**src/rtl/spell_commit.sv**
```systemverilog
`timescale 1ns/1ps
`default_nettype none
// ============================================================================
//  Module      : spell_commit
//  Description : Commit back end of the spell execute stage. Accepts one
//                result bundle per instruction, updates pc/sp and the 32x8
//                stack register file, issues memory writes over a req/ack
//                handshake, then runs the delay and sleep stalls.
//  Ports       : clock/reset             - clock, synchronous active-high reset
//                exec_valid/exec_ready   - result bundle handshake
//                next_pc..sleep          - result bundle fields
//                wake                    - leave sleep
//                pc/sp                   - architectural state
//                stack_top/belowtop      - combinational stack read ports
//                mem_req/type/addr/data  - registered memory write request
//                mem_ack                 - memory write accepted
//                busy                    - stage is stalling (not idle)
//  Revision    : 1.0 - initial release
// ============================================================================
module spell_commit #(
    parameter int DELAY_SHIFT      = 4,
    parameter int STACK_DEPTH_BITS = 5
) (
    input  logic                        clock,
    input  logic                        reset,
    input  logic                        exec_valid,
    output logic                        exec_ready,
    input  logic [7:0]                  next_pc,
    input  logic [STACK_DEPTH_BITS-1:0] next_sp,
    input  logic [1:0]                  stack_write_count,
    input  logic [7:0]                  set_stack_top,
    input  logic [7:0]                  set_stack_belowtop,
    input  logic [1:0]                  memory_write_type,
    input  logic [7:0]                  memory_write_addr,
    input  logic [7:0]                  memory_write_data,
    input  logic [7:0]                  delay_amount,
    input  logic                        sleep,
    input  logic                        wake,
    output logic [7:0]                  pc,
    output logic [STACK_DEPTH_BITS-1:0] sp,
    output logic [7:0]                  stack_top,
    output logic [7:0]                  stack_belowtop,
    output logic                        mem_req,
    output logic [1:0]                  mem_type,
    output logic [7:0]                  mem_addr,
    output logic [7:0]                  mem_data,
    input  logic                        mem_ack,
    output logic                        busy
);

    localparam int c_DEPTH = 1 << STACK_DEPTH_BITS;
    localparam logic [STACK_DEPTH_BITS-1:0] c_ONE = STACK_DEPTH_BITS'(1);
    localparam logic [STACK_DEPTH_BITS-1:0] c_TWO = STACK_DEPTH_BITS'(2);

    localparam logic [1:0] S_IDLE  = 2'd0;
    localparam logic [1:0] S_MEM   = 2'd1;
    localparam logic [1:0] S_DELAY = 2'd2;
    localparam logic [1:0] S_SLEEP = 2'd3;

    logic [1:0]                  r_state;
    logic [1:0]                  w_next_state;
    logic [7:0]                  r_pc;
    logic [STACK_DEPTH_BITS-1:0] r_sp;
    logic [7:0]                  r_stack [c_DEPTH];
    logic                        r_mem_req;
    logic [1:0]                  r_mem_type;
    logic [7:0]                  r_mem_addr;
    logic [7:0]                  r_mem_data;
    logic [7:0]                  r_delay_lat;
    logic                        r_sleep_lat;
    logic [15:0]                 r_delay_cnt;

    logic                        w_commit;
    logic                        w_mem_done;
    logic [7:0]                  w_delay_src;
    logic [15:0]                 w_delay_load;
    logic [STACK_DEPTH_BITS-1:0] w_wr_top_idx;
    logic [STACK_DEPTH_BITS-1:0] w_wr_below_idx;

    assign w_commit   = exec_valid && exec_ready;
    // mem_req is always set while in MEM; the check keeps stray acks inert
    assign w_mem_done = (r_state == S_MEM) && r_mem_req && mem_ack;

    // Delay comes from the bundle at commit, or from the latched copy on MEM exit
    assign w_delay_src  = w_commit ? delay_amount : r_delay_lat;
    assign w_delay_load = {8'd0, w_delay_src} << DELAY_SHIFT;

    // 5-bit wraparound: next_sp=0 targets entries 31/30
    assign w_wr_top_idx   = next_sp - c_ONE;
    assign w_wr_below_idx = next_sp - c_TWO;

    // ---------------- FSM: state register ----------------
    always_ff @(posedge clock) begin
        if (reset) begin
            r_state <= S_IDLE;
        end else begin
            r_state <= w_next_state;
        end
    end

    // ---------------- FSM: next-state logic ----------------
    always_comb begin
        w_next_state = r_state;
        case (r_state)
            S_IDLE: begin
                if (w_commit) begin
                    if (memory_write_type != 2'd0) begin
                        w_next_state = S_MEM;
                    end else if (delay_amount != 8'd0) begin
                        w_next_state = S_DELAY;
                    end else if (sleep) begin
                        w_next_state = S_SLEEP;
                    end
                end
            end
            S_MEM: begin
                if (w_mem_done) begin
                    if (r_delay_lat != 8'd0) begin
                        w_next_state = S_DELAY;
                    end else if (r_sleep_lat) begin
                        w_next_state = S_SLEEP;
                    end else begin
                        w_next_state = S_IDLE;
                    end
                end
            end
            S_DELAY: begin
                // Counter starts at N and the last stall cycle is the one at 1
                if (r_delay_cnt == 16'd1) begin
                    w_next_state = r_sleep_lat ? S_SLEEP : S_IDLE;
                end
            end
            S_SLEEP: begin
                if (wake) begin
                    w_next_state = S_IDLE;
                end
            end
            default: w_next_state = S_IDLE;
        endcase
    end

    // ---------------- FSM: outputs ----------------
    always_comb begin
        exec_ready = (r_state == S_IDLE) && !reset;
        busy       = (r_state != S_IDLE);
    end

    // ---------------- Datapath ----------------
    always_ff @(posedge clock) begin
        if (reset) begin
            r_pc        <= 8'd0;
            r_sp        <= '0;
            r_mem_req   <= 1'b0;
            r_mem_type  <= 2'd0;
            r_mem_addr  <= 8'd0;
            r_mem_data  <= 8'd0;
            r_delay_lat <= 8'd0;
            r_sleep_lat <= 1'b0;
            r_delay_cnt <= 16'd0;
            for (int i = 0; i < c_DEPTH; i++) begin
                r_stack[i] <= 8'd0;
            end
        end else begin
            if (w_commit) begin
                r_pc        <= next_pc;
                r_sp        <= next_sp;
                r_delay_lat <= delay_amount;
                r_sleep_lat <= sleep;
                // A count of 3 behaves as 2: bit 1 alone selects the second write
                if (stack_write_count != 2'd0) begin
                    r_stack[w_wr_top_idx] <= set_stack_top;
                end
                if (stack_write_count[1]) begin
                    r_stack[w_wr_below_idx] <= set_stack_belowtop;
                end
                if (memory_write_type != 2'd0) begin
                    r_mem_req  <= 1'b1;
                    r_mem_type <= memory_write_type;
                    r_mem_addr <= memory_write_addr;
                    r_mem_data <= memory_write_data;
                end
            end

            if (w_mem_done) begin
                r_mem_req <= 1'b0;
            end

            if (w_commit || w_mem_done) begin
                r_delay_cnt <= w_delay_load;
            end else if (r_state == S_DELAY) begin
                r_delay_cnt <= r_delay_cnt - 16'd1;
            end
        end
    end

    assign pc             = r_pc;
    assign sp             = r_sp;
    assign stack_top      = r_stack[r_sp - c_ONE];
    assign stack_belowtop = r_stack[r_sp - c_TWO];
    assign mem_req        = r_mem_req;
    assign mem_type       = r_mem_type;
    assign mem_addr       = r_mem_addr;
    assign mem_data       = r_mem_data;

endmodule
`default_nettype wire

```
**config.mk**
```make
export PLATFORM = ihp-sg13g2
export DESIGN_NAME = spell_commit
export DESIGN_NICKNAME = d
export VERILOG_FILES = /design/src/rtl/spell_commit.sv
export SDC_FILE = /design/constraint.sdc
export NUM_CORES = 1
export LEC_CHECK = 0
export BUFFER_PORTS_ARGS = -buffer_cell sg13g2_buf_2
export CAP_MARGIN = 10
export CELL_PAD_IN_SITES_DETAIL_PLACEMENT = 0
export CELL_PAD_IN_SITES_GLOBAL_PLACEMENT = 1
export CORE_MARGIN = 25
export CORE_UTILIZATION = 28
export DETAILED_ROUTE_END_ITERATION = 10
export PLACE_DENSITY_LB_ADDON = 0.1
export SETUP_SLACK_MARGIN = 0.5
export SLEW_MARGIN = 40
export SYNTH_ARGS = -nofsm -noshare
export SYNTH_HDL_FRONTEND = slang
export SYNTH_SLANG_ARGS = --single-unit
```
**constraint.sdc**
```tcl
create_clock -name clock -period 1.95 [get_ports clock]
set_clock_uncertainty 0.2 [all_clocks]
set_input_delay 0.0975 -clock clock [delete_from_list [all_inputs] [get_ports clock]]
set_output_delay 0.0975 -clock clock [all_outputs]
set_load 0.03 [all_outputs]
```
* Word-level counts from Yosys, hierarchy flattened *
Memory sizes are Yosys's and may differ from the RTL's.
Cells that the tools add are included.

operators by class
  add/sub/neg operators = 5
  eq/ne operators = 9
  muxes and demuxes = 29
  reductions and logical operators = 19

operator list
  operator                 count
  $mux W12                 2
  $mux W8                  3
  $mux W2                  9
  $eq A16 B1 Y1 const B    1
  $reduce_bool A8 Y1       2
  $reduce_or A8 Y1         2
  $sub A16 B1 Y16 const B  1
  $mux W1                  12
  $mux W5                  2
  $sub A5 B1 Y5 const B    2
  $sub A5 B2 Y5 const B    2
  $ne A2 B2 Y1 const B     4
  $pmux W2 S4              1
  $reduce_bool A2 Y1       4
  $reduce_and A5 Y1        1
  $eq A2 B2 Y1 const B     2
  $logic_and A1 B1 Y1      4
  $ne A4 B3 Y1 const B     1
  $reduce_or A2 Y1         2
  $eq A2 B1 Y1 const B     1
  $logic_not A2 Y1         1
  $reduce_and A2 Y1        1
  $logic_not A1 Y1         1
  $logic_or A1 B1 Y1       1

word-level totals
  flip-flop bits (word level) = 59
  RAM bits = 256
  bits of input ports = 63
  logic and storage cells = 74
  memories kept = 1

memories
  name     depth  bits a word  read ports  clocked after Yosys merged registers in  wr ports  RTL line  text
  r_stack  32     8            2           0                                        32        64        logic [7:0] r_stack [c_DEPTH];

* Logic depth before layout (Yosys ltp) *
Gate-level depths: netlist (run 1).

  depth after elaboration = 8
  depth in mapped cells = 12

* Least setup slack after synthesis (run 1) *
Ideal clock, no wire load.

  kind = flip-flop to output port
  start = reg r_sp[1] (netlist: sp[1])
  end = out stack_top[5]
  arrival time = 1.510 ns
  data required time = 1.652 ns
  setup slack = 0.143 ns
  cell stages (with the launch flop) = 9
  cell sequence = dfrbpq_1 > buf_4 > buf_8 > buf_4 > buf_2 > mux2_1 > a221oi_1 > a21oi_1 > a221oi_1

on the way
  cells in the longest elaborated chain, start to end = 2

RTL lines
  what                    RTL line  text
  from (decl)             63        logic [STACK_DEPTH_BITS-1:0] r_sp;
  from (signal assigned)  166       r_sp <= next_sp;
  $sub A5 B1 Y5           198       assign stack_top = r_stack[r_sp - c_ONE];
  $mem_v2 Z32 W8          -
  to (decl)               41        output logic [7:0] stack_top,

No other way between the ends.

* Final worst setup path (run 1) *
  start = reg r_sp[0] (netlist: sp[0])
  end = out stack_top[5]

Same word-level chain as after synthesis.

==> metrics, run 1 <==
status finished with violations; failing checks negative setup slack; Die Y 411.9 um; Mapped Area 36660 um^2; crit path max fanout 8; most used cell, CP a221oi_1; max-slew violations 0; Min Hold Slack 78.24 ps; fin crit period 2146 ps; initial drt markers 1212; top_reg_cell synth dfrbpq_1; Nets 3174; die area 169600 um^2; DR WL/cell 41.87 um; grt peak-use layer Metal2; Final ANT Viol Nets 0; Mapped Cells 2333; CTS H-tree lvls 3; ant diodes 0; Worst-path clk slew 30 ps; TritonCTS buffer count 49; Tot GR Track Use 9.641%; Final Non-Filler Cells 3110; Worst Max-Slew Pin Slew 442.5 ps; initial antenna violation count 0; Setup crit end kind output pin; Via density 6.397; largest net degree at the start of global routing 9; RSZ-0062 raised after global routing yes; # rows 95; footprint of the multi-input gates 17490 um^2; WP data required 1650 ps; # clock sinks 315; synth-to-layout area growth 31.95%; first-pass GRT wire length 177700 um; Synth Warn # 1; Final setup viols 16; # IOs 113; Well Taps 0; fillcell total 8389; Slew HR 82.35%; max-fanout violation count 0; post-synthesis register bit count 315; VDD IR max 0.008198 V; share of post-route cells with drive strength above 1 21.86%; Fin. Hold Viols 0; total grt overflow 0; crit-path cells buf_16, nor3_2, xnor2_1, buf_4, a221oi_1, a21oi_2, a221oi_1, buf_2; clock buffer depth 3; crit start category flip-flop; CTS tree built; area post-placement 39940 um^2; Port Buffers 112; Clock Latency Late Sink 290 ps; DP HPWL 102500 um; Die W 411.9 um; Metal4 global-route usage 0.5531%; Vias 19894; Total Wirelength 130200 um; Syn Area/Cell 15.72 um^2; GPL Wtd Cong 0.5060; Leak 5369 nW; CTS Root Cell buf_16; post-synth top area share 42.10%; final worst-path cycle share 110.0%; DRC viols 0; Place WS -40.95 ps; synth top area cells dfrbpq_1 42%, a22oi_1 9.0%, mux4_1 7.5%; placed instance count 2854; worst min-delay path category in -> reg; GR Util Metal3 16.85%; register area 15440 um^2; crit path DAT 1850 ps; slowest CP cell a221oi_1; sequential area share after synthesis 42.10%; kind of critical path reg -> out; Critical Path Max Stage Delay 270 ps; initial core utilization 28.29%; Core Area 129600 um^2; worst setup margin -195.8 ps; first-pass iteration count of the detailed router 4; distinct cell type count after synthesis 38; final non-filler cell area 48380 um^2; Max-Cap Viols 0; vias in the first global route 20157; fmax 466.0 MHz; Overall Power 22.37 mW; Metal2 Resource Use GR 21.61%; area leader, netlist dfrbpq_1; PD cells 462.3 nW/um^2
==> cells in the final DEF, fill, tap and decap left out, types with 27 or more instances in the layout <==
cell type	synthesis	routed
nand3_1	33	33
a22oi_1	305	305
nor2_2	15	75
tiehi	1	315
mux2_1	50	46
nand2_1	300	246
mux4_1	72	72
buf_8	32	142
a21oi_1	85	72
nand2b_1	43	39
buf_4	74	40
nor3_2	3	27
buf_2	91	195
nor2_1	109	49
buf_1	106	253
a221oi_1	33	33
nand2_2	1	55
o21ai_1	282	282
dfrbpq_1	315	309
buf_16	1	80
inv_1	192	190
dlygate4sd3_1	0	57
==> routing by layer <==
metal   routed length [um]  vias up
Metal5                  61        -
Metal4                6296        6
Metal3               62600      690
Metal2               61260     9446
Metal1                   -     9752
==> flip-flops by register name (all words and copies together), names as in the netlist <==
register     cells
pc               8
mem_req          1
r_stack        256
r_delay_lat      8
r_sleep_lat      1
r_state          2
sp               5
r_delay_cnt     16
mem_type         2
mem_data         8
mem_addr         8
==> synth_stat cells, drive strengths merged (2+ instances only) <==
| cell type | instances |
|---|---|
| dfrbpq | 315 |
| a22oi | 305 |
| buf | 304 |
| nand2 | 301 |
| o21ai | 282 |
| inv | 194 |
| nor2 | 124 |
| a21oi | 85 |
| mux4 | 72 |
| mux2 | 50 |
| nor3 | 48 |
| nand2b | 44 |
| a221oi | 33 |
| nand3 | 33 |
| nor2b | 26 |
| or3 | 26 |
| a21o | 15 |
| and2 | 15 |
| or2 | 15 |
| nand4 | 13 |
| xnor2 | 13 |
| nor4 | 12 |
| and3 | 2 |
| nand3b | 2 |
| xor2 | 2 |
==> critical path, delay by kind of cell (launching register included) <==
family / cells / cell delay [ps]
buffers and inverters: 3 / 420
XOR/XNOR: 1 / 140
AO/OA/AOI/OAI: 3 / 600
flip-flops: 1 / 240
AND/OR/NAND/NOR: 1 / 160
==> logic make-up after synthesis <==
| kind of cell | Yosys count | synth area share [%] |
|---|---|---|
| buf+inv | 498 | 12.36 |
| compound gates | 720 | 19.94 |
| flops | 315 | 42.10 |
| mux | 122 | 9.960 |
| other cells | 1 | 0.01980 |
| simple gates | 662 | 15.03 |
| xor+xnor | 15 | 0.5940 |
==> layout make-up <==
cell class | count | share of cell area (%)
inverters | 194 | 2.205
flip-flops and latches | 315 | 31.92
tie cells | 315 | 4.725
multi-input cells | 1519 | 36.15
repair buffers | 717 | 20.31
clock buffers | 50 | 4.688
==> worst paths after layout <==
path	startpoint	slack (ps)	cells after the start	end
setup / recovery	sp[0]$_SDFFE_PP0P_	-200	8	stack_top[5]
hold / removal	reset	80	5	r_stack[1][1]$_DFFE_PP_
setup reg to reg	r_state[0]$_SDFFE_PP0P_	330	9	r_stack[23][3]$_DFFE_PP_
hold reg to reg	r_stack[7][3]$_DFFE_PP_	90	2	r_stack[7][3]$_DFFE_PP_
==> timing repair <==
action,in CTS,in global routing
setup buffers,66,83
pin swaps,163,178
gates cloned,0,0
resized for setup,411,233
setup endpoints to repair,322,316
hold buffers,57,0
endpoints found under the hold margin,101,0
==> stage by stage <==
step           utilization, %  setup TNS [ps]
2_1_floorplan               -               0
3_3_place_gp            30.82          -67.64
3_5_place_dp            30.82          -69.59
4_1_cts                 35.54           -2739
5_1_grt                 37.32           -4327
6_report                37.32           -1998
==> report_power, final <==
| group | switching (mW) | total (mW) | internal (mW) |
|---|---|---|---|
| logic | 3.62 | 7.13 | 3.52 |
| clock network | 2.15 | 5.89 | 3.73 |
| registers | 0.173 | 9.35 | 9.17 |
(Power assumes the default switching activity.)
==> inputs of run 2 (changes only) <==
Settings changed: RECOVER_POWER from default to 25.
==> run 2 against run 1 <==
Effect of this change: the flow still finishes with violations (negative setup slack); routed wire length grew 0.11%; combinational power decreased by 1%; die area stayed put; fmax grew 0.11%; count of clock-buffer cells in the layout did not move; worst hold slack worse by 11 ps; non-clock buffer count unchanged; sequential power barely moved; clock power hardly changed; critical path type unchanged; highest routed layer unchanged.
==> metrics, run 2 (same netlist as run 1, synthesis figures left out) <==
VDD IR max 0.007847 V (was 0.008198 V); Setup crit end kind output pin (unchanged); first-pass GRT wire length 177700 um (unchanged); Via density 6.388 (was 6.397); fmax 466.5 MHz (was 466.0 MHz); hold_sp next_sp[1] (was reset); initial antenna violation count 0 (unchanged); max-slew violations 0 (unchanged); CTS H-tree lvls 3 (unchanged); Die Y 411.9 um (unchanged); status finished with violations (unchanged); crit path max fanout 8 (unchanged); power share of the combinational group 31.6% (was 31.9%); die area 169600 um^2 (unchanged); FF-to-FF End r_delay_cnt[9]$_SDFFE_PP0P_ (was r_stack[23][3]$_DFFE_PP_); CTS Root Cell buf_16 (unchanged); PD cells 461.8 nW/um^2 (was 462.3 nW/um^2); final worst-path cycle share 109.9% (was 110.0%); largest net degree at the start of global routing 9 (unchanged); Leak 5371 nW (was 5369 nW); TritonCTS buffer count 49 (unchanged); Seq pwr share 42.0% (was 41.8%); P_int 16.33 mW (was 16.42 mW); # clock sinks 315 (unchanged); Clock Latency Late Sink 290 ps (about the same); Port Buffers 112 (unchanged); kind of critical path reg -> out (unchanged); Min Hold Slack 66.90 ps (was 78.24 ps); Top reg by flops r_stack (unchanged); biggest regs r_stack x256, r_delay_cnt x16 (unchanged); Vias 19868 (was 19894); clock network power share 26.5% (was 26.3%); failing checks negative setup slack (unchanged); worst setup margin -193.5 ps (was -195.8 ps); Metal4 WL 5824 um (was 6296 um); Max-Cap Viols 0 (unchanged); Worst-path clk slew 30 ps (about the same); DRC viols 0 (unchanged); Well Taps 0 (unchanged); Final Non-Filler Cells 3110 (unchanged); Metal3 WL 62630 um (was 62600 um); WP data required 1650 ps (about the same); first-pass iteration count of the detailed router 5 (was 4); DR WL/cell 41.92 um (was 41.87 um); most common cell after layout, fill and taps aside tiehi (unchanged); worst min-delay path category in -> reg (unchanged); placed instance count 2854 (unchanged); max FFs per register 256 (unchanged); initial drt markers 1313 (was 1212); Worst Max-Slew Pin Slew 404.9 ps (was 442.5 ps); reg2reg setup slack 90 ps (was 330 ps); crit path from sp[0]$_SDFFE_PP0P_ (unchanged); synth-to-layout area growth 31.46% (was 31.95%); switching share of power 26.62% (was 26.55%); CTS tree built (unchanged); Fin. Hold Viols 0 (unchanged); share of post-route cells with drive strength above 1 20.58% (was 21.86%); Final ANT Viol Nets 0 (unchanged); Total Wirelength 130400 um (was 130200 um); crit start category flip-flop (unchanged); Core Area 129600 um^2 (unchanged); Slew HR 83.85% (was 82.35%); setup TNS -2045 ps (was -1998 ps); DP HPWL 102500 um (unchanged); vias in the first global route 20157 (unchanged); Final setup viols 16 (unchanged); clock buffer depth 3 (unchanged); CP Capture Point stack_top[1] (was stack_top[5]); crit path DAT 1850 ps (about the same); Nets 3174 (unchanged); most frequent cells in the layout 315 x tiehi, 311 x dfrbpq_1, 305 x a22oi_1 (was 315 x tiehi, 309 x dfrbpq_1, 305 x a22oi_1); wl on Metal2 61780 um (was 61260 um); initial core utilization 28.29% (unchanged); ant diodes 0 (unchanged); GPL Wtd Cong 0.5060 (unchanged); fin crit period 2143 ps (was 2146 ps); # rows 95 (unchanged); Tot GR Track Use 9.641% (unchanged); # IOs 113 (unchanged); total grt overflow 0 (unchanged); max-fanout violation count 0 (unchanged); reg2reg start r_state[0]$_SDFFE_PP0P_ (unchanged); Die W 411.9 um (unchanged); Net Sw Power 5.925 mW (was 5.937 mW); RSZ-0062 raised after global routing yes (unchanged); Worst Reg-to-Reg Cells 10 (was 9)
[run 2: repair_timing]
item                                    4_1_cts  5_1_grt
hold endpoints to repair                    101        0
pin swaps                                   163      178
endpoints found under the setup margin      322      316
gates resized for setup                     411      233
setup buffers                                66       83
hold buffers                                 57        0
[run 2: final cells by class]
| class | instances | area, um^2 |
|---|---|---|
| repair buffers | 717 | 9660 |
| fillers | 8409 | 81420 |
| multi-input cells | 1519 | 17480 |
| flip-flops and latches | 315 | 15440 |
| tie cells | 315 | 2286 |
| clock buffers | 50 | 2268 |
| inverters | 194 | 1067 |
[run 2: layer usage]
metal   vias to the layer above  track usage, %  share of wire (%)
Metal5                        -               0              0.097
Metal4                       16          0.5531                4.5
Metal3                      591           16.85                 48
Metal2                     9511           21.61                 47
Metal1                     9750               -                  -
[run 2: power by group through the flow]
stage                     registers [mW]  clock network, mW  logic (mW)
after CTS                           9.34               5.96        6.38
after detailed placement            9.41                  0        5.49
after global routing                9.37               6.21        7.47
final                               9.34               5.89        7.03
after floorplan                     9.42                  0        3.82
after global placement              9.41                  0        5.50
[run 2: critical path, cell delays in order, from the launching register on]
cell	delay [ps]
dfrbpq_2	240
buf_16	110
nor3_2	160
buf_1	120
buf_1	70
buf_1	70
buf_1	70
buf_1	60
buf_2	80
buf_1	70
a22oi_1	60
o21ai_1	130
a221oi_1	150
buf_2	150
[run 2: through the flow]
step	total power [mW]	util (%)	setup slack (ps)	instance area [um^2]
final	22.26	37.18	-193.5	48200
after global routing	23.05	37.18	-333.5	48200
after CTS	21.69	35.54	-220.0	46070
after detailed placement	14.90	30.82	-40.95	39940
after global placement	14.91	30.82	-44.29	39940
after floorplan	13.24	-	357.6	39540
[run 2: worst min-delay path by stage]
stage	endpoint	slack [ps]	cells after the start
finish	sp[1]$_SDFFE_PP0P_	70	3
global route	sp[1]$_SDFFE_PP0P_	10	3
CTS	sp[1]$_SDFFE_PP0P_	4	3
detailed placement	pc[2]$_SDFFE_PP0P_	60	3
global placement	pc[3]$_SDFFE_PP0P_	60	3
floorplan	pc[0]$_SDFFE_PP0P_	-7	2
